Note: the PDK is modified. The flow below ran on ASAP7 with modified .lib files, in which the cells' delays, pin capacitances and power were randomly rescaled. The results are therefore not those of the original ASAP7. The other PDK files (.lef, .gds, wire RC) are unchanged.

--- config.mk ---
export PLATFORM = asap7
export DESIGN_NAME = cd_reset_sequencer
export DESIGN_NICKNAME = d
export VERILOG_FILES = /design/src/rtl/cd_reset_sequencer.sv
export SDC_FILE = /design/constraint.sdc
export NUM_CORES = 1
export LEC_CHECK = 0
export ABC_CLOCK_PERIOD_IN_PS = 150
export BC_NLDM_LIB_FILES = /design/modified/asap7sc7p5t_AO_RVT_FF_nldm_211120.lib /design/modified/asap7sc7p5t_INVBUF_RVT_FF_nldm_220122.lib /design/modified/asap7sc7p5t_OA_RVT_FF_nldm_211120.lib /design/modified/asap7sc7p5t_SIMPLE_RVT_FF_nldm_211120.lib /design/modified/asap7sc7p5t_SEQ_RVT_FF_nldm_220123.lib
export BUFFER_PORTS_ARGS = -buffer_cell BUFx2_ASAP7_75t_R
export CORE_ASPECT_RATIO = 1.25
export CORE_MARGIN = 2
export CORE_UTILIZATION = 55
export CORNER = BC
export CTS_BUF_LIST = BUFx2_ASAP7_75t_R BUFx4_ASAP7_75t_R BUFx8_ASAP7_75t_R
export CTS_CLUSTER_DIAMETER = 15
export DETAILED_ROUTE_END_ITERATION = 7
export PLACE_DENSITY = 0.78
export SYNTH_ARGS = -nofsm -noshare
export SYNTH_HDL_FRONTEND = slang
export SYNTH_SLANG_ARGS = --single-unit
--- constraint.sdc ---
# times in ps, capacitances in fF
create_clock -name CK -period 150 [get_ports CK]
set_input_delay 30 -clock CK [delete_from_list [all_inputs] [get_ports CK]]
set_output_delay 30 -clock CK [all_outputs]
set_load 0.5 [all_outputs]
--- src/rtl/cd_reset_sequencer.sv ---
// Reset sequencer for banks of async-clear registers. Clears assert at once, release is synchronised
// to CK, all clears are held for HOLD_CYCLES, then released one by one STAGGER edges apart.
module cd_reset_sequencer #(
    parameter string GSR         = "ENABLED",
    parameter int    SYNC_STAGES = 2,
    parameter int    HOLD_CYCLES = 16,
    parameter int    STAGGER     = 4,
    parameter int    NUM_OUT     = 4
) (
    input  logic               CK,
    input  logic               CDN,
    input  logic               GSRNET,
    input  logic               PURNET,
    input  logic               SOFT_REQ,
    output logic               SOFT_ACK,
    output logic [NUM_OUT-1:0] CD,
    output logic               READY,
    output logic [1:0]         STATE
);

    localparam int CNT_SPAN = (HOLD_CYCLES > STAGGER) ? HOLD_CYCLES : STAGGER;
    localparam int CW       = $clog2(CNT_SPAN) + 1;
    localparam int IW       = (NUM_OUT > 1) ? $clog2(NUM_OUT) : 1;

    localparam logic [CW-1:0] HOLD_LAST = CW'(HOLD_CYCLES - 1);
    localparam logic [CW-1:0] STAG_LAST = CW'(STAGGER - 1);
    localparam logic [CW-1:0] CNT_SAT   = {CW{1'b1}};
    localparam logic [IW-1:0] IDX_LAST  = IW'(NUM_OUT - 1);
    localparam logic          GSR_EN    = (GSR == "ENABLED");

    typedef enum logic [1:0] {
        ST_ASSERT  = 2'b00,
        ST_HOLD    = 2'b01,
        ST_RELEASE = 2'b10,
        ST_RUN     = 2'b11
    } state_t;

    logic                   rst_n_s;
    state_t                 state_q, state_d;
    logic [SYNC_STAGES-1:0] sync_q, sync_d;
    logic [CW-1:0]          cnt_q, cnt_d, cnt_inc_s;
    logic [IW-1:0]          idx_q, idx_d;
    logic                   hist_q, hist_d;
    logic [NUM_OUT-1:0]     cd_q, cd_d;
    logic                   ready_q, ready_d;
    logic                   ack_q, ack_d;

    // GSRNET only participates when the global set/reset is enabled
    assign rst_n_s   = CDN & PURNET & (GSRNET | ~GSR_EN);
    assign cnt_inc_s = (cnt_q == CNT_SAT) ? cnt_q : cnt_q + {{(CW-1){1'b0}}, 1'b1};

    // Next-state logic for the sequencer, clears, handshake and release synchroniser
    always_comb begin
        state_d = state_q;
        sync_d  = {sync_q[SYNC_STAGES-2:0], 1'b1};
        cnt_d   = cnt_q;
        idx_d   = idx_q;
        hist_d  = SOFT_REQ;
        cd_d    = cd_q;
        ready_d = ready_q;
        ack_d   = 1'b0;
        case (state_q)
            ST_ASSERT: begin
                if (sync_q[SYNC_STAGES-1]) begin
                    state_d = ST_HOLD;
                    cnt_d   = {CW{1'b0}};
                end else begin
                    cnt_d   = {CW{1'b0}};
                end
            end
            ST_HOLD: begin
                if (cnt_q == HOLD_LAST) begin
                    cd_d[0] = 1'b0;
                    cnt_d   = {CW{1'b0}};
                    idx_d   = IW'(1);
                    if (NUM_OUT == 1) begin
                        state_d = ST_RUN;
                        ready_d = 1'b1;
                    end else begin
                        state_d = ST_RELEASE;
                    end
                end else begin
                    cnt_d = cnt_inc_s;
                end
            end
            ST_RELEASE: begin
                if (cnt_q == STAG_LAST) begin
                    cd_d[idx_q] = 1'b0;
                    cnt_d       = {CW{1'b0}};
                    if (idx_q == IDX_LAST) begin
                        state_d = ST_RUN;
                        ready_d = 1'b1;
                    end else begin
                        idx_d = idx_q + {{(IW-1){1'b0}}, 1'b1};
                    end
                end else begin
                    cnt_d = cnt_inc_s;
                end
            end
            ST_RUN: begin
                // Only a fresh 0->1 on SOFT_REQ restarts the hold/release sequence
                if (SOFT_REQ && !hist_q) begin
                    cd_d    = {NUM_OUT{1'b1}};
                    ready_d = 1'b0;
                    ack_d   = 1'b1;
                    state_d = ST_HOLD;
                    cnt_d   = {CW{1'b0}};
                    idx_d   = {IW{1'b0}};
                end else begin
                    cnt_d = {CW{1'b0}};
                end
            end
            default: begin
                state_d = ST_ASSERT;
                cnt_d   = {CW{1'b0}};
                idx_d   = {IW{1'b0}};
                cd_d    = {NUM_OUT{1'b1}};
                ready_d = 1'b0;
            end
        endcase
    end

    // State and output registers; reset clears asynchronously with no clock required
    always_ff @(posedge CK or negedge rst_n_s) begin
        if (!rst_n_s) begin
            state_q <= ST_ASSERT;
            sync_q  <= {SYNC_STAGES{1'b0}};
            cnt_q   <= {CW{1'b0}};
            idx_q   <= {IW{1'b0}};
            hist_q  <= 1'b1;
            cd_q    <= {NUM_OUT{1'b1}};
            ready_q <= 1'b0;
            ack_q   <= 1'b0;
        end else begin
            state_q <= state_d;
            sync_q  <= sync_d;
            cnt_q   <= cnt_d;
            idx_q   <= idx_d;
            hist_q  <= hist_d;
            cd_q    <= cd_d;
            ready_q <= ready_d;
            ack_q   <= ack_d;
        end
    end

    assign CD       = cd_q;
    assign READY    = ready_q;
    assign SOFT_ACK = ack_q;
    assign STATE    = state_q;

endmodule

--- asap7_excerpts/config.mk ---
# From asap7/config.mk (excerpt)
# The design's config.mk overrides what is set with ?=.
export DONT_USE_CELLS          = *x1p*_ASAP7* *xp*_ASAP7*
export DONT_USE_CELLS          += SDF* ICG*
export IO_PLACER_H             ?= M4
export IO_PLACER_V             ?= M5
export PLACE_DENSITY ?= 0.60
export MIN_ROUTING_LAYER       ?= M2
export MIN_CLK_ROUTING_LAYER   ?= M4
export MAX_ROUTING_LAYER       ?= M7
--- asap7_excerpts/tech.lef ---
# From asap7/lef/asap7_tech_1x_201209.lef (excerpt)
LAYER M2
  TYPE ROUTING ;
  DIRECTION HORIZONTAL ;
  WIDTH 0.018 ;
  PITCH 0.045 0.036 ;
END M2
LAYER M3
  TYPE ROUTING ;
  DIRECTION VERTICAL ;
  PITCH 0.036 ;
  WIDTH 0.018 ;
END M3
LAYER M4
  TYPE ROUTING ;
  DIRECTION HORIZONTAL ;
  PITCH 0.048 ;
  WIDTH 0.024 ;
END M4
LAYER M5
  TYPE ROUTING ;
  DIRECTION VERTICAL ;
  PITCH 0.048 ;
  WIDTH 0.024 ;
END M5
LAYER M6
  TYPE ROUTING ;
  DIRECTION HORIZONTAL ;
  PITCH 0.064 ;
  WIDTH 0.032 ;
END M6
LAYER M7
  TYPE ROUTING ;
  DIRECTION VERTICAL ;
  PITCH 0.064 ;
  WIDTH 0.032 ;
  TYPE ROUTING ;
  DIRECTION VERTICAL ;
END M7
# From asap7/lef/asap7sc7p5t_28_R_1x_220121a.lef (excerpt)
SITE asap7sc7p5t
  CLASS CORE ;
  SIZE 0.054 BY 0.270 ;
END asap7sc7p5t
--- asap7_excerpts/setRC.tcl ---
# From asap7/setRC.tcl (excerpt)
# Resistance in kohm and capacitance in fF, per um of wire. Final timing uses extracted values instead.
set_layer_rc -layer M2 -resistance 4.62311E-02 -capacitance 1.84542E-01
set_layer_rc -layer M3 -resistance 3.63251E-02 -capacitance 1.53955E-01
set_layer_rc -layer M4 -resistance 2.03083E-02 -capacitance 1.89434E-01
set_layer_rc -layer M5 -resistance 1.93005E-02 -capacitance 1.71593E-01
set_layer_rc -layer M6 -resistance 1.18619E-02 -capacitance 1.76146E-01
set_layer_rc -layer M7 -resistance 1.25311E-02 -capacitance 1.47030E-01
set_wire_rc -signal -resistance 3.23151E-02 -capacitance 1.73323E-01
set_wire_rc -clock -resistance 5.13971E-02 -capacitance 1.44549E-01
--- asap7_excerpts/modified/cells.lib ---
/* modified .lib: these are not the original PDK's values */
/* An excerpt, not the whole library; the values are the modified ones that the flow read. It holds,
   for a selection of cell families, the type with the most instances after synthesis of the first
   run. Some cells of the worst setup path after layout of the first run are included. Delay tables
   are given for some arcs of that path, cut to the rows and columns near its slews and loads.
   Further tables are examples, with their first few index points only. Units and nominal
   conditions, the same in each file, are given once. Everything else is left out. */
/* /design/modified/asap7sc7p5t_AO_RVT_FF_nldm_211120.lib (modified) */
library (asap7sc7p5t_AO_RVT_FF_nldm_211120) {
  delay_model : table_lookup;
  capacitive_load_unit (1,ff);
  leakage_power_unit : "1pW";
  time_unit : "1ps";
  voltage_unit : "1V";
  nom_voltage : 0.77;
  lu_table_template (delay_template_7x7_x1) {
    variable_1 : input_net_transition;
    variable_2 : total_output_net_capacitance;
  }
  power_lut_template (power_template_7x7_x1) {
    variable_1 : input_transition_time;
    variable_2 : total_output_net_capacitance;
  }
  cell (AOI21x1_ASAP7_75t_R) {
    area : 0.11664;
    leakage_power () {
      value : 92.1036;
    }
    pin (Y) {
      direction : output;
      function : "(!A1 * !B) + (!A2 * !B)";
      max_capacitance : 23.04;
      timing () {
        related_pin : "A1";
        timing_sense : negative_unate;
        timing_type : combinational;
        cell_rise (delay_template_7x7_x1) {
          index_1 ("5, 10");
          index_2 ("0.36, 0.72, 1.44");
          values ( \
            "3.87929, 4.55284, 5.83619", \
            "4.49043, 5.23921, 6.54479" \
          );
        }
      }
      internal_power () {
        related_pin : "B";
        when : "(!A1 * !A2)";
        rise_power (power_template_7x7_x1) {
          index_1 ("5, 10, 20");
          index_2 ("0.36, 0.72");
          values ( \
            "0.214368, 0.217524", \
            "0.21076, 0.212511", \
            "0.213562, 0.214188" \
          );
        }
      }
    }
    pin (A1) {
      direction : input;
      capacitance : 1.27698;
    }
    pin (A2) {
      direction : input;
      capacitance : 1.12246;
    }
    pin (B) {
      direction : input;
      capacitance : 1.27887;
    }
  }
}
/* /design/modified/asap7sc7p5t_INVBUF_RVT_FF_nldm_220122.lib (modified) */
library (asap7sc7p5t_INVBUF_RVT_FF_nldm_211120) {
  lu_table_template (delay_template_7x7_x1) {
    variable_1 : input_net_transition;
    variable_2 : total_output_net_capacitance;
  }
  power_lut_template (power_template_7x7_x1) {
    variable_1 : input_transition_time;
    variable_2 : total_output_net_capacitance;
  }
  cell (BUFx12f_ASAP7_75t_R) {
    area : 0.26244;
    leakage_power () {
      value : 714.948;
    }
    pin (Y) {
      direction : output;
      function : "A";
      max_capacitance : 368.64;
    }
    pin (A) {
      direction : input;
      capacitance : 2.75786;
    }
  }
  cell (BUFx2_ASAP7_75t_R) {
    area : 0.0729;
    pin (Y) {
      direction : output;
      function : "A";
      max_capacitance : 92.16;
      timing () {
        related_pin : "A";
        timing_sense : positive_unate;
        timing_type : combinational;
        cell_rise (delay_template_7x7_x1) {
          index_1 ("5, 10");
          index_2 ("1.44, 2.88");
          values ( \
            "9.23976, 10.905", \
            "10.35, 12.011" \
          );
        }
      }
    }
    pin (A) {
      direction : input;
      capacitance : 0.611665;
    }
  }
  cell (BUFx3_ASAP7_75t_R) {
    area : 0.08748;
    pin (Y) {
      direction : output;
      function : "A";
      max_capacitance : 92.16;
      timing () {
        related_pin : "A";
        timing_sense : positive_unate;
        timing_type : combinational;
        cell_fall (delay_template_7x7_x1) {
          index_1 ("5, 10, 20");
          index_2 ("11.52, 23.04");
          values ( \
            "15.3359, 21.8707", \
            "16.4952, 23.0399", \
            "18.726, 25.2655" \
          );
        }
      }
    }
    pin (A) {
      direction : input;
      capacitance : 0.735124;
    }
  }
  cell (INVx1_ASAP7_75t_R) {
    area : 0.04374;
    leakage_power () {
      value : 39.7918;
    }
    pin (Y) {
      direction : output;
      function : "!A";
      max_capacitance : 46.08;
      internal_power () {
        related_pin : "A";
        rise_power (power_template_7x7_x1) {
          index_1 ("5, 10, 20");
          index_2 ("0.72, 1.44");
          values ( \
            "0.129575, 0.13345", \
            "0.124758, 0.12709", \
            "0.126441, 0.127352" \
          );
        }
      }
    }
    pin (A) {
      direction : input;
      capacitance : 0.711065;
    }
  }
  cell (INVx8_ASAP7_75t_R) {
    area : 0.1458;
    pin (Y) {
      direction : output;
      function : "!A";
      max_capacitance : 368.64;
      timing () {
        related_pin : "A";
        timing_sense : negative_unate;
        timing_type : combinational;
        cell_rise (delay_template_7x7_x1) {
          index_1 ("5, 10, 20");
          index_2 ("5.76, 11.52");
          values ( \
            "4.27719, 5.91937", \
            "5.41571, 7.27033", \
            "7.02359, 9.45335" \
          );
        }
      }
    }
    pin (A) {
      direction : input;
      capacitance : 5.32625;
    }
  }
}
/* /design/modified/asap7sc7p5t_OA_RVT_FF_nldm_211120.lib (modified) */
library (asap7sc7p5t_OA_RVT_FF_nldm_211120) {
  lu_table_template (delay_template_7x7_x1) {
    variable_1 : input_net_transition;
    variable_2 : total_output_net_capacitance;
  }
  cell (OA21x2_ASAP7_75t_R) {
    area : 0.10206;
    leakage_power () {
      value : 144.439;
    }
    pin (Y) {
      direction : output;
      function : "(A1 * B) + (A2 * B)";
      max_capacitance : 92.16;
      timing () {
        related_pin : "A1";
        timing_sense : positive_unate;
        timing_type : combinational;
        cell_rise (delay_template_7x7_x1) {
          index_1 ("5, 10");
          index_2 ("1.44, 2.88");
          values ( \
            "12.3085, 14.3", \
            "13.4586, 15.4506" \
          );
        }
      }
    }
    pin (A1) {
      direction : input;
      capacitance : 0.568888;
    }
    pin (A2) {
      direction : input;
      capacitance : 0.596611;
    }
    pin (B) {
      direction : input;
      capacitance : 0.585415;
    }
  }
}
/* /design/modified/asap7sc7p5t_SIMPLE_RVT_FF_nldm_211120.lib (modified) */
library (asap7sc7p5t_SIMPLE_RVT_FF_nldm_250407) {
  lu_table_template (delay_template_7x7) {
    variable_1 : input_net_transition;
    variable_2 : total_output_net_capacitance;
  }
  cell (AND3x1_ASAP7_75t_R) {
    area : 0.08748;
    cell_leakage_power : 110.265;
    leakage_power () {
      value : 110.265;
    }
    pin (Y) {
      direction : output;
      function : "(A * B * C)";
      max_capacitance : 46.08;
      timing () {
        related_pin : "A";
        timing_sense : positive_unate;
        timing_type : combinational;
        cell_rise (delay_template_7x7) {
          index_1 ("5, 10");
          index_2 ("0.72, 1.44, 2.88");
          values ( \
            "10.4224, 12.1163, 15.0087", \
            "11.2533, 12.9377, 15.8257" \
          );
        }
      }
    }
    pin (A) {
      direction : input;
      capacitance : 0.574923;
    }
    pin (B) {
      direction : input;
      capacitance : 0.538953;
    }
    pin (C) {
      direction : input;
      capacitance : 0.567967;
    }
  }
  cell (NAND2x2_ASAP7_75t_R) {
    area : 0.1458;
    cell_leakage_power : 166.494;
    leakage_power () {
      value : 166.494;
    }
    pin (Y) {
      direction : output;
      function : "(!A) + (!B)";
      max_capacitance : 92.16;
      timing () {
        related_pin : "A";
        timing_sense : negative_unate;
        timing_type : combinational;
        cell_rise (delay_template_7x7) {
          index_1 ("5, 10");
          index_2 ("1.44, 2.88, 5.76");
          values ( \
            "6.23881, 7.87309, 11.0454", \
            "7.57238, 9.21659, 12.4091" \
          );
        }
      }
    }
    pin (A) {
      direction : input;
      capacitance : 1.78423;
    }
    pin (B) {
      direction : input;
      capacitance : 1.8885;
    }
  }
  cell (NOR2x1_ASAP7_75t_R) {
    area : 0.08748;
    cell_leakage_power : 50.4602;
    leakage_power () {
      value : 50.4602;
    }
    pin (Y) {
      direction : output;
      function : "(!A * !B)";
      max_capacitance : 46.08;
      timing () {
        related_pin : "A";
        timing_sense : negative_unate;
        timing_type : combinational;
        cell_rise (delay_template_7x7) {
          index_1 ("5, 10, 20");
          index_2 ("0.72, 1.44");
          values ( \
            "3.70679, 4.73882", \
            "4.37261, 5.43758", \
            "5.2304, 6.50014" \
          );
        }
      }
    }
    pin (A) {
      direction : input;
      capacitance : 0.958707;
    }
    pin (B) {
      direction : input;
      capacitance : 0.971687;
    }
  }
  cell (OR4x1_ASAP7_75t_R) {
    area : 0.10206;
    cell_leakage_power : 145.458;
    leakage_power () {
      value : 145.458;
    }
    pin (Y) {
      direction : output;
      function : "(A) + (B) + (C) + (D)";
      max_capacitance : 46.08;
      timing () {
        related_pin : "A";
        timing_sense : positive_unate;
        timing_type : combinational;
        cell_rise (delay_template_7x7) {
          index_1 ("5, 10, 20");
          index_2 ("0.72, 1.44");
          values ( \
            "5.84008, 7.0459", \
            "6.67452, 7.88179", \
            "7.82478, 9.05612" \
          );
        }
      }
    }
    pin (A) {
      direction : input;
      capacitance : 0.663499;
    }
    pin (B) {
      direction : input;
      capacitance : 0.619781;
    }
    pin (C) {
      direction : input;
      capacitance : 0.618457;
    }
    pin (D) {
      direction : input;
      capacitance : 0.636747;
    }
  }
  cell (TIEHIx1_ASAP7_75t_R) {
    area : 0.04374;
    cell_leakage_power : 1.55672;
    leakage_power () {
      value : 1.55672;
    }
    pin (H) {
      direction : output;
      function : "1";
    }
  }
  cell (XNOR2x2_ASAP7_75t_R) {
    area : 0.16038;
    cell_leakage_power : 216.111;
    leakage_power () {
      value : 216.111;
    }
    pin (Y) {
      direction : output;
      function : "(A * B) + (!A * !B)";
      max_capacitance : 92.16;
      timing () {
        related_pin : "A";
        timing_sense : non_unate;
        timing_type : combinational;
        cell_rise (delay_template_7x7) {
          index_1 ("5, 10");
          index_2 ("1.44, 2.88");
          values ( \
            "13.4779, 14.9518", \
            "14.229, 15.7063" \
          );
        }
      }
    }
    pin (A) {
      direction : input;
      capacitance : 0.941549;
    }
    pin (B) {
      direction : input;
      capacitance : 0.882476;
    }
  }
}
/* /design/modified/asap7sc7p5t_SEQ_RVT_FF_nldm_220123.lib (modified) */
library (asap7sc7p5t_SEQ_RVT_FF_nldm_220123) {
  lu_table_template (delay_template_7x7) {
    variable_1 : input_net_transition;
    variable_2 : total_output_net_capacitance;
  }
  power_lut_template (passive_power_template_7x1) {
    variable_1 : input_transition_time;
  }
  cell (DFFASRHQNx1_ASAP7_75t_R) {
    area : 0.37908;
    leakage_power () {
      value : 301.26;
    }
    pin (QN) {
      direction : output;
      function : "IQN";
      max_capacitance : 46.08;
      timing () {
        related_pin : "CLK";
        timing_sense : non_unate;
        timing_type : rising_edge;
        cell_fall (delay_template_7x7) {
          index_1 ("10, 20, 40");
          index_2 ("0.72, 1.44");
          values ( \
            "37.2935, 41.1383", \
            "40.0397, 43.8784", \
            "44.1068, 47.9423" \
          );
        }
      }
    }
    pin (CLK) {
      direction : input;
      capacitance : 0.613845;
      internal_power () {
        when : "(!D * !RESETN * !SETN * !QN)";
        rise_power (passive_power_template_7x1) {
          index_1 ("5, 10, 20");
          values ( \
            "0.331155, 0.326363, 0.321722" \
          );
        }
      }
    }
    pin (D) {
      direction : input;
      capacitance : 0.760583;
    }
    pin (RESETN) {
      direction : input;
      capacitance : 0.979549;
    }
    pin (SETN) {
      direction : input;
      capacitance : 1.42064;
    }
    ff (IQN,IQNN) {
      clear : "!SETN";
      clocked_on : "CLK";
      next_state : "!D";
      preset : "!RESETN";
    }
  }
}
(results with the modified .lib)
Word-level counts from Yosys, hierarchy flattened
Cells that the tools add are included.
{ "classes": {"add_sub_neg": 2, "order_cmp": 2, "n_eq_ne": 13, "n_mux": 28, "n_bitwise": 4, "reduce_logical": 12} }
{ "ops": {"columns": ["cell", "n"], "rows": [
  ["$mux 2", 9],
  ["$mux 5", 3],
  ["$pmux 5 s3", 1],
  ["$ne 2x2->1 const B", 6],
  ["$reduce_and 5->1", 2],
  ["$mux 4", 2],
  ["$pmux 2 s4", 1],
  ["$reduce_and 4->1", 2],
  ["$mux 1", 7],
  ["$eq 2x2->1 const B", 3],
  ["$pmux 2 s3", 1],
  ["$pmux 3 s2", 1],
  ["$add 5x1->5 const B", 1],
  ["$eq 5x2->1 const B", 1],
  ["$eq 5x4->1 const B", 1],
  ["$eq 5x5->1 const B", 1],
  ["$and 4x4->4", 1],
  ["$not 4->4", 1],
  ["$lt 2x3->1 const B", 1],
  ["$pmux 1 s3", 1],
  ["$reduce_and 3->1", 1],
  ["$reduce_bool 3->1", 1],
  ["$add 2x1->2 const B", 1],
  ["$and 1x1->1", 2],
  ["other kinds (9)", 10]
]} }
{ "word_totals": {"register_bits": 18, "out_inout_bits": 8} }

Depth between registers and ports, before layout
Gate-level depths: netlist of the first run.
{ "depth": {"word_depth": 8, "mapped_depth": 6, "mapped_depth_nobuf": 4} }

Worst setup path after synthesis of the first run
Ideal clock, no wire load.
{ "synth_timing": {"path_type": "register -> register", "start": "register state_q[0], in the netlist STATE[0]", "end": "register idx_q[0]", "setup_ps": 14.7, "arrival_ps": 103.7, "slack_ps": 31.5, "path_stages_with_launch": 6, "synth_period_minus_slack_ps": 118.5, "cell_sequence": "DFFASRHQNx1 -> INVx3 -> AND4x1 -> BUFx6f -> AO21x1 -> AOI211x1"} }
{ "synth_between": {"elab_chain_cells": 3, "word_cells_on_any_way": 10, "cone_classes": "7 x eq/ne; 1 x mux; 2 x reduce/logical"} }
{ "synth_lines": {"columns": ["item", "line", "source"], "rows": [
  ["start, declared", "39", "state_t state_q, state_d;"],
  ["start signal, assigned", "135", "state_q <= state_d;"],
  ["$eq 2x2->1 or $eq 2x1->1 (tied branches)", "62", "case (state_q)"],
  ["$ne 2x2->1 (no line) or $reduce_bool 3->1 (tied branches)", null, null],
  ["$reduce_and 5->1 (no line)", null, null],
  ["end signal, assigned", "129", "idx_q <= {IW{1'b0}};"],
  ["end signal, assigned", "138", "idx_q <= idx_d;"],
  ["end, declared", "42", "logic [IW-1:0] idx_q, idx_d;"]
]} }
Parallel ways exist; a longest one is shown, timed or not.
A chain may end at the register's enable or synchronous reset.

Worst setup path after layout of the first run
{ "layout_timing": {"start": "register state_q[1], in the netlist STATE[1]", "end": "output port STATE[1]"} }
{ "layout_rtl": {"columns": ["item", "line", "source"], "rows": [
  ["end, declared", "18", "output logic [1:0] STATE"]
]} }
No word-level cell between the ends.

Use of the excerpt's cells after synthesis of the first run
{ "synth_cell_usage": {"columns": ["lib_cell", "n", "area_um2"], "rows": [
  ["DFFASRHQNx1", 18, 6.823],
  ["INVx1", 11, 0.481],
  ["AOI21x1", 4, 0.467],
  ["OA21x2", 4, 0.408],
  ["OR4x1", 4, 0.408],
  ["NOR2x1", 4, 0.350],
  ["AND3x1", 3, 0.262],
  ["XNOR2x2", 2, 0.321],
  ["NAND2x2", 2, 0.292],
  ["BUFx12f", 1, 0.262],
  ["INVx8", 1, 0.146],
  ["TIEHIx1", 1, 0.044],
  ["other types (14)", 24, 2.814],
  ["all cells", 79, 13.078]
]} }

Slew, load and delay along the final worst setup path of the first run
Loads are pin plus wire capacitance. Wire resistance can move a delay away from a plain table lookup.
{ "layout_launch": {"path_type": "register -> output", "launch_clock_arrival_ps": 23.5} }
{ "layout_arcs": {"columns": ["lib_cell", "arc", "edges", "input_wire_delay_ps", "in_slew_ps", "fanout", "load_fF", "cell_delay_ps"], "rows": [
  ["DFFASRHQNx1", "CLK -> QN", "rise -> fall", 0.0, 17.1, 1, 0.79, 39.6],
  ["BUFx3", "A -> Y", "fall -> fall", 0.1, 14.3, 7, 12.44, 16.9],
  ["INVx8", "A -> Y", "fall -> rise", 2.0, 19.6, 6, 6.10, 7.0],
  ["BUFx2", "A -> Y", "rise -> rise", 0.5, 8.6, 1, 0.69, 9.2]
]} }
{ "layout_path_end": {"arrival_ps": 98.7, "required_time_ps": 120.0, "slack_ps": 21.3} }

(results with the modified .lib)
==> results of run 1 <==
[per-layer routing]
metal  vias to the layer above  GRT usage
M1                         318          -
M2                         454     0.0635
M3                          36     0.0778
M4                          13     0.0121
M5                           0     0.0147
M6                           0          0
M7                           -          0
[worst max-delay path by stage]
stage / from / end / slack, ps / cells after the start
2_1_floorplan: STATE[0]$_DFFE_PN0P_ / idx_q[0]$_DFFE_PN0P_ / 32 / 5
3_3_place_gp: cnt_q[4]$_DFF_PN0_ / READY$_DFFE_PN0P_ / 37 / 4
3_5_place_dp: cnt_q[4]$_DFF_PN0_ / READY$_DFFE_PN0P_ / 36 / 4
4_1_cts: STATE[1]$_DFFE_PN0P_ / STATE[1] / 21 / 3
5_1_grt: STATE[1]$_DFFE_PN0P_ / STATE[1] / 18 / 3
6_report: STATE[1]$_DFFE_PN0P_ / STATE[1] / 21 / 3
[cells by family after synthesis]
kind of cell,Yosys count,share of synthesized area
flip-flops,18,0.522
buffers and inverters,15,0.0847
XOR/XNOR,3,0.0368
AND/OR/NAND/NOR,22,0.168
AO/OA/AOI/OAI,20,0.185
other,1,0.00334
[cell type report]
type	instances	share of cell area
Clock buffer	3	0.0137
Tie cell	19	0.0522
Inverter	13	0.0440
Tap cell	38	0.0696
Timing Repair Buffer	15	0.0714
Sequential cell	18	0.429
Multi-Input combinational cell	45	0.321
[placed cells by master, fill, tap and decap left out]
cell type,n
XNOR2x2,2
INVx3,1
OA21x2,4
OAI22x1,3
AO21x1,4
NOR2x1,4
NAND2x2,2
BUFx2,15
TIEHIx1,19
DFFASRHQNx1,18
AO221x1,1
OR4x1,4
XOR2x2,1
AOI21x1,4
AOI211x1,2
INVx1,11
OR3x1,2
NAND2x1,2
NAND3x1,1
BUFx3,3
INVx8,1
AO32x1,1
AND2x2,2
AND4x1,2
AND3x1,3
AOI22x1,1
[registers in the layout (all words and copies together), names as in the netlist]
register / flops
CD: 4
STATE: 2
READY: 1
hist_q: 1
cnt_q: 5
idx_q: 2
sync_q: 2
SOFT_ACK: 1
[report_power, final]
group | leakage (nW) | internal [mW] | switching [mW]
sequential | 3.02 | 0.216 | 0.0531
clock | 0.179 | 0.0271 | 0.0598
combinational | 7.05 | 0.126 | 0.140
[critical path, delay by kind of cell, from the launching register on]
kind,cells,cell delay (ps)
flip-flops,1,40
buffers and inverters,3,33
[per-stage QoR]
stage                     instance area (µm²)  hold WS (ps)
final                                    15.9          3.68
after global routing                     15.9          1.74
after CTS                                15.9          3.26
after detailed placement                 15.7          31.1
after global placement                   15.7          30.4
after floorplan                          13.9          20.2
==> summary.md, run 1 <==
| Metric | Value |
|---|---|
| Die Y-Extent | 9.45 µm |
| Placed insts | 148 |
| Synth top area share | 0.522 |
| IO Pins | 13 |
| Avg WL per Cell | 1.40 µm |
| Clock transition at path regs | around 17 ps |
| Yosys cell types | 26 |
| Post-synth top cells | 18 x DFFASRHQNx1, 11 x INVx1 |
| Slew headroom | 0.783 |
| Sequential cell area | approximately 6.8 µm² |
| Hold_sp | SOFT_REQ |
| Setup CP Type | reg2out |
| Most frequent cell after synthesis | DFFASRHQNx1 |
| Critical-path maximum fanout | 7 |
| Leakage | ~10 nW |
| Outcome | finished, final reports clean |
| Peak VDD IR | approximately 13 mV |
| M3 wire len | 120 µm |
| R2r setup slk | just under 30 ps |
| Leading area contributor after synthesis | DFFASRHQNx1 |
| Starting DRT DRC Count | 25 |
| Arr. time, crit path | ~99 ps |
| GRT Residual Overflow | 0 |
| Final nets | 120 |
| Worst-skew pair later-pin latency | 25 ps |
| Post-synth ARST share | 1.00 |
| Setup crit end kind | output pin |
| CTS tree | built |
| GPL Wtd Cong | just under 0.5 |
| Reg-to-Reg Start | cnt_q[0]$_DFF_PN0_ |
| Die ar. | around 79 µm² |
| Fmax | 7770 MHz |
| Overall Power | 621 µW |
| Tcrit/Tclk final | 0.858 |
| Drt pass-1 iters | 2 |
| Worst hold path type | in2reg |
| Final worst setup slack | about 21 ps |
| Core region area | between 20 and 25 µm² |
| Via density | 5.44 |
| Initial Util | 0.598 |
| M4 WL | between 10 and 15 µm |
| Final HPWL DP | about 170 µm |
| Final TNS setup | 0 ps |
| PD cells | 39000 nW/µm² |
| Max cap viols | 0 |
| Hold_buf cts | 0 |
| Pin count of the biggest net entering global routing | 14 |
| Slew Viols, Final | 0 |
| Die W | 8.36 µm |
| Worst path required time | approximately 120 ps |
| Synth Register Bits | 18 |
| GRT Util Overall | 0.0348 |
| Syn Inst Count | 79 |
| FILL cells | between 100 and 150 |
| Share of layout cells above drive strength 1 | 0.274 |
| Startpoint Class | flop |
| Final wirelength | about 210 µm |
| Setup-failing EPs final | 0 |
| Synth warn | 1 |
| Cells on worst reg2reg path | 4 |
| CP cell instances | BUFx3 > INVx8 > BUFx2 |
| # Post-CTS Setup Buffers | 0 |
| Hold Path Stages | 1 |
| Clk buf depth | 2 |
| Total number of vias | between 800 and 900 |
| Top sig layer | M5 |
| Root buffer cell | BUFx2 |
| Antenna Violating Nets Remaining | 0 |
| Drt drc | 0 |
| Netlist Area Pre-Place | 13.1 µm² |
| Hold Path End | hist_q$_DFF_PN1_ |
| Multi-input logic area | roughly 5.1 µm² |
| Final min period | about 130 ps |
| Post-Layout Cell Count | roughly 150 |
| Clock sink total | 18 |
| RSZ-0062 raised after global routing | no |
| Clock skew | roughly 2.7 ps |
| Area growth syn-to-layout | 21.7% |
| Slew @ Worst Pin | around 69 ps |
| Place WS | about 36 ps |
| Wl on M2 | just under 70 µm |
| Total CTS buffers | 3 |
| Reg2reg end | idx_q[0]$_DFFE_PN0P_ |
| Antenna cells | 0 |
| Number of gates resized after CTS | 0 |
| Crit-path max cell delay | slightly below 40 ps |
| Row count | 19 |
| Vias in the first global route | between 800 and 900 |
| First-pass GRT wire length | 357 µm |
| Slowest cell on crit path | DFFASRHQNx1 |
| H-tree depth | 1 |
| Register area share after synthesis | 0.522 |
| Final design utilization | 0.728 |
| Endpoints failing hold | 0 |
| Prevailing post-synth register cell | DFFASRHQNx1 |
| Synth area leaders | DFFASRHQNx1 52%, INVx1 3.7%, AOI21x1 3.6% |
| Port Buffers | 12 |
| Synthesized area per cell | 0.166 µm² |
Note: power is estimated with default switching activity, not from simulation.
==> run 2, diff against run 1 <==
- ABC_CLOCK_PERIOD_IN_PS: 150 -> 110
- CORE_UTILIZATION: 55 -> 53
- clock period: 150 -> 110 ps (I/O delays scaled with it)
(results with the modified .lib)
==> run 2 against run 1 <==
Net effect: the flow now finishes with violations (negative setup slack); critical path type unchanged; total power grew 72%; design area grew 18%; routed wire length grew 29%; hold slack gained 1.0 ps.
==> summary.md, run 2 (synthesis gave the netlist of run 1 again) <==
| Metric | Value |
|---|---|
| Area growth syn-to-layout | 44.0% (was 21.7%) |
| Vias in the first global route | 881 (was 804) |
| RSZ-0062 raised after global routing | yes (was no) |
| Core region area | 22.4 µm² (was 21.9 µm²) |
| Commonest non-fill, non-tap cells in the layout | 28 x BUFx3, 19 x TIEHIx1, 18 x DFFASRHQNx1, 12 x BUFx2, 11 x INVx1 (was 19 x TIEHIx1, 18 x DFFASRHQNx1, 15 x BUFx2, 11 x INVx1) |
| CP cell instances | BUFx6f > INVx8 > BUFx6f (was BUFx3 > INVx8 > BUFx2) |
| Post-Layout Cell Count | 178 (was 151) |
| PD cells | 56900 nW/µm² (was 39000 nW/µm²) |
| Most common cell after layout, fill and taps aside | BUFx3 (was TIEHIx1) |
| Overall Power | 1.07 mW (was 621 µW) |
| Final design utilization | 0.840 (was 0.728) |
| Place WS | -0.505 ps (was 35.7 ps) |
| Slew Viols, Final | 0 (unchanged) |
| Final nets | 146 (was 120) |
| Failing checks | negative setup slack |
| Drt pass-1 iters | 2 (unchanged) |
| Final worst setup slack | -6.68 ps (was 21.3 ps) |
| Root buffer cell | BUFx2 (unchanged) |
| Clock sink total | 18 (unchanged) |
| Most frequent CP cell | BUFx6f |
| Arr. time, crit path | 95 ps (was 99 ps) |
| Reg-to-Reg Start | STATE[1]$_DFFE_PN0P_ (was cnt_q[0]$_DFF_PN0_) |
| Reg2reg end | idx_q[1]$_DFFE_PN0P_ (was idx_q[0]$_DFFE_PN0P_) |
| Crit path launch | STATE[1]$_DFFE_PN0P_ (unchanged) |
| Clock skew | 2.22 ps (was 2.67 ps) |
| Die ar. | 80.7 µm² (was 79.0 µm²) |
| Buf/Inv on CP | 3 (unchanged) |
| Die W | 8.44 µm (was 8.36 µm) |
| GPL Wtd Cong | 0.490 (was 0.487) |
| Max cap viols | 0 (unchanged) |
| Worst setup path endpoint | STATE[1] (unchanged) |
| Die Y-Extent | 9.55 µm (was 9.45 µm) |
| Leakage | 15.1 nW (was 10.2 nW) |
| Post-DP Area | 16.3 µm² (was 15.7 µm²) |
| H-tree depth | 1 (unchanged) |
| Peak VDD IR | 24.0 mV (was 13.2 mV) |
| Critical-path maximum fanout | 5 (was 7) |
| Critical path's top delay family | flip-flops (unchanged) |
| Placed insts | 154 (was 148) |
| Total CTS buffers | 3 (unchanged) |
| Antenna cells | 0 (unchanged) |
| Drt drc | 0 (unchanged) |
| Total number of vias | 980 (was 821) |
| CTS tree | built (unchanged) |
| Most flop-heavy register | cnt_q (unchanged) |
| Worst hold path type | in2reg (unchanged) |
| IO Pins | 13 (unchanged) |
| Final TNS setup | -35.1 ps (was 0 ps) |
| Slowest cell on crit path | DFFASRHQNx1 (unchanged) |
| Avg WL per Cell | 1.54 µm (was 1.40 µm) |
| Worst-skew pair later-pin latency | 25 ps (about the same) |
| Share of layout cells above drive strength 1 | 0.450 (was 0.274) |
| Setup CP Type | reg2out (unchanged) |
| GRT Residual Overflow | 0 (unchanged) |
| Max reg flops | 5 (unchanged) |
| Antenna Violating Nets Remaining | 0 (unchanged) |
| Clk buf depth | 2 (unchanged) |
| Final HPWL DP | 181 µm (was 175 µm) |
| Worst path required time | 88 ps (was 120 ps) |
| Outcome | finished with violations (was finished, final reports clean) |
| Via density | 5.51 (was 5.44) |
| Final min period | 117 ps |
| R2r setup slk | -5 ps (was 30 ps) |
| Crit-path max cell delay | 44 ps (was 40 ps) |
| Cells on worst reg2reg path | 5 (was 4) |
| Min Hold Slack | 4.69 ps (was 3.68 ps) |
| Final design area excluding fillers | 18.8 µm² (was 15.9 µm²) |
| Crit path depth | 3 (unchanged) |
| Endpoints failing hold | 0 (unchanged) |
| Pin count of the biggest net entering global routing | 13 (was 14) |
| Starting DRT DRC Count | 14 (was 25) |
| GRT Util Overall | 0.0381 (was 0.0348) |
| Fmax | approximately 8600 MHz |
| Initial Util | 0.583 (was 0.598) |
| First-pass GRT wire length | 390 µm (was 357 µm) |
| Clock transition at path regs | 19 ps (was 17 ps) |
| Slew headroom | 0.859 (was 0.783) |
| Tcrit/Tclk final | 1.06 |
| Row count | 19 (unchanged) |
| Setup-failing EPs final | 9 (was 0) |
| Setup crit end kind | output pin (unchanged) |
| Slew @ Worst Pin | 45.0 ps (was 69.5 ps) |
| Startpoint Class | flop (unchanged) |
| Final wirelength | 274 µm (was 212 µm) |
| Port Buffers | 12 (unchanged) |
-- run 2: cell count changes in the layout (fill, tap and decap cells not counted), sizes merged --
cell | previous run | this run
BUF | 18 | 44
INV | 13 | 14
-- run 2: timing repair --
item                       CTS  global route
setup buffers                9            10
setup endpoints to repair   12            14
gates resized for setup      5             9
pin swaps                    5             8
hold buffers                 1             0
hold endpoints to repair     1             0
-- run 2: cell type report --
class | instances | area (µm²)
tap | 38 | 1.11
tie | 19 | 0.831
timing repair buffer | 41 | 3.66
clock inverter | 1 | 0.0583
multi-input combinational | 45 | 5.44
clock buffer | 3 | 0.219
fill | 98 | 3.60
inverter | 13 | 0.700
sequential | 18 | 6.82
-- run 2: power breakdown --
group / total, mW / internal [mW] / switching (mW)
registers: 0.348 / 0.294 / 0.0545
logic: 0.595 / 0.330 / 0.265
clock network: 0.127 / 0.0392 / 0.0882
total: 1.07 / 0.663 / 0.408
-- run 2: worst min-delay path by stage --
stage,slack (ps),end,cells past startpoint,from
6_report,5,hist_q$_DFF_PN1_,2,SOFT_REQ
5_1_grt,4,hist_q$_DFF_PN1_,2,SOFT_REQ
4_1_cts,2,hist_q$_DFF_PN1_,2,SOFT_REQ
3_3_place_gp,23,hist_q$_DFF_PN1_,1,SOFT_REQ
3_5_place_dp,23,hist_q$_DFF_PN1_,1,SOFT_REQ
2_1_floorplan,12,hist_q$_DFF_PN1_,0,SOFT_REQ
-- run 2: per-layer routing --
metal	wire length (µm)	track usage
M4	29	0.0120
M2	91	0.0750
M7	0	0
M3	147	0.0831
M6	0	0
M5	5	0.0140
==> run 3, diff against run 2 <==
- BUFFER_PORTS_ARGS: -buffer_cell BUFx2_ASAP7_75t_R -> not set
- CORE_UTILIZATION: 53 -> 55
- DONT_BUFFER_PORTS: not set -> 1
- PLACE_DENSITY: 0.78 -> 0.76
(results with the modified .lib)
==> run 3 against run 2 <==
Net effect: the run still ends with negative setup slack unresolved; setup slack lost 4.8 ps; largest cell class unchanged; clock skew grew 0.43 ps; critical endpoint is now STATE[0]; utilization shrank 2.3 points; maximum frequency shrank 3.9%; highest routed layer unchanged; critical path type unchanged.
==> summary.md, run 3 (synthesis gave the netlist of run 1 again) <==
| Metric | Value |
|---|---|
| Outcome | finished with violations (unchanged) |
| Leakage | 14.3 nW (was 15.1 nW) |
| Hold Path Stages | 2 (unchanged) |
| Final HPWL DP | 188 µm (was 181 µm) |
| Setup crit end kind | output pin (unchanged) |
| Total number of vias | 910 (was 980) |
| Slew Viols, Final | 0 (unchanged) |
| Fmax | 8230 MHz (was 8570 MHz) |
| Most common cell after layout, fill and taps aside | TIEHIx1 (was BUFx3) |
| First-pass GRT wire length | 406 µm (was 390 µm) |
| Port Buffers | 0 (was 12) |
| Commonest non-fill, non-tap cells in the layout | 19 x TIEHIx1, 18 x DFFASRHQNx1, 14 x BUFx3, 11 x INVx1, 9 x BUFx2 (was 28 x BUFx3, 19 x TIEHIx1, 18 x DFFASRHQNx1, 12 x BUFx2, 11 x INVx1) |
| Clock skew | 2.65 ps (was 2.22 ps) |
| Area growth syn-to-layout | 36.7% (was 44.0%) |
| RSZ-0062 raised after global routing | yes (unchanged) |
| Max reg flops | 5 (unchanged) |
| CTS tree | built (unchanged) |
| PD cells | 56000 nW/µm² (was 56900 nW/µm²) |
| Final min period | 121 ps (was 117 ps) |
| Die W | 8.36 µm (was 8.44 µm) |
| Row count | 19 (unchanged) |
| Slew @ Worst Pin | 47.8 ps (was 45.0 ps) |
| Drt pass-1 iters | 2 (unchanged) |
| Post-Layout Cell Count | 164 (was 178) |
| Worst path required time | 88 ps (about the same) |
| Total CTS buffers | 3 (unchanged) |
| Post-DP Area | 15.8 µm² (was 16.3 µm²) |
| Vias in the first global route | 836 (was 881) |
| Worst-skew pair later-pin latency | 25 ps (about the same) |
| Worst hold path type | in2reg (unchanged) |
| Max cap viols | 0 (unchanged) |
| Share of layout cells above drive strength 1 | 0.389 (was 0.450) |
| Tcrit/Tclk final | 1.10 (was 1.06) |
| Final wirelength | 253 µm (was 274 µm) |
| IO Pins | 13 (unchanged) |
| Arr. time, crit path | 99 ps (was 95 ps) |
| Die Y-Extent | 9.45 µm (was 9.55 µm) |
| GRT Residual Overflow | 0 (unchanged) |
| Final worst setup slack | -11.5 ps (was -6.68 ps) |
| GPL Wtd Cong | 0.509 (was 0.490) |
| Endpoints failing hold | 0 (unchanged) |
| Final design area excluding fillers | 17.9 µm² (was 18.8 µm²) |
| Clk buf depth | 2 (unchanged) |
| Critical-path maximum fanout | 2 (was 5) |
| Antenna cells | 0 (unchanged) |
| Most flop-heavy register | cnt_q (unchanged) |
| Failing checks | negative setup slack (unchanged) |
| Die ar. | 79.0 µm² (was 80.7 µm²) |
| Hold_sp | SOFT_REQ (unchanged) |
| Clock sink total | 18 (unchanged) |
| Startpoint Class | flop (unchanged) |
| Placed insts | 146 (was 154) |
| Crit path launch | STATE[0]$_DFFE_PN0P_ (was STATE[1]$_DFFE_PN0P_) |
| Antenna Violating Nets Remaining | 0 (unchanged) |
| H-tree depth | 1 (unchanged) |
| Core region area | 21.9 µm² (was 22.4 µm²) |
| Setup-failing EPs final | 14 (was 9) |
| Via density | 5.55 (was 5.51) |
| Reg-to-Reg Start | STATE[0]$_DFFE_PN0P_ (was STATE[1]$_DFFE_PN0P_) |
| Final nets | 132 (was 146) |
| Initial Util | 0.598 (was 0.583) |
| Slew headroom | 0.851 (was 0.859) |
| Starting DRT DRC Count | 16 (was 14) |
| Peak VDD IR | 18.6 mV (was 24.0 mV) |
| GRT Util Overall | 0.0408 (was 0.0381) |
| Pin count of the biggest net entering global routing | 12 (was 13) |
| Avg WL per Cell | 1.54 µm (about the same) |
| Overall Power | 1.00 mW (was 1.07 mW) |
| Drt drc | 0 (unchanged) |
| Clock transition at path regs | 20 ps (was 19 ps) |
| Setup CP Type | reg2out (unchanged) |
| Root buffer cell | BUFx2 (unchanged) |
| Cells on worst reg2reg path | 5 (unchanged) |
[run 3: cell count changes in the layout (fill, tap and decap cells not counted), sizes merged]
cell | previous run | this run
BUF | 44 | 30
[run 3: path summary, 6_finish.rpt]
check                      slack [ps]                   end
setup / recovery                  -11              STATE[0]
hold / removal                      2      hist_q$_DFF_PN1_
setup reg to reg                  -11     CD[2]$_DFFE_PN1P_
hold reg to reg                    30   sync_q[1]$_DFF_PN0_
max in group asynchronous          64   sync_q[1]$_DFF_PN0_
min in group asynchronous           7  idx_q[1]$_DFFE_PN0P_
[run 3: metrics by stage]
stage	TNS, ps	hold WS (ps)	setup slack (ps)	utilization
floorplan	-40.8	12.2	-8.35	-
global placement	0	12.5	1.32	0.720
detailed placement	0	12.5	0.229	0.720
CTS	-54.5	0.115	-11.1	0.786
global route	-126	1.24	-13.0	0.817
finish	-113	1.93	-11.5	0.817
[run 3: cell type report]
class	count	area, µm²
tap	38	1.11
inverter	13	0.700
clock buffer	3	0.219
clock inverter	1	0.0583
fill	88	4.01
tie	19	0.831
multi-input combinational	45	5.34
timing repair buffer	27	2.80
sequential	18	6.82
[run 3: where the power goes]
| part | switching, mW | internal (mW) |
|---|---|---|
| Sequential | 0.0653 | 0.294 |
| Clock | 0.0906 | 0.0392 |
| Combinational | 0.232 | 0.279 |
| Total | 0.388 | 0.613 |
[run 3: worst max-delay path, stage by stage (launching register included)]
cell and delay (ps):
DFFASRHQNx1 50, INVx3 8, BUFx6f 9, BUFx6f 7
[run 3: routing by layer]
| metal | share of wire | GRT usage | routed length [µm] | up-vias |
|---|---|---|---|---|
| M2 | 0.32 | 0.0811 | 82 | 498 |
| M1 | - | - | - | 342 |
| M4 | 0.091 | 0.0147 | 23 | 11 |
| M3 | 0.56 | 0.0876 | 141 | 59 |
| M6 | 0 | 0 | 0 | 0 |
| M7 | 0 | 0 | 0 | - |
| M5 | 0.024 | 0.0141 | 6 | 0 |
[run 3: timing repair]
action	4_1_cts	5_1_grt
pin swaps	6	10
gates cloned	0	0
hold endpoints to repair	5	2
endpoints found under the setup margin	7	14
setup buffers	6	2
resized for setup	8	6
hold buffers	3	3
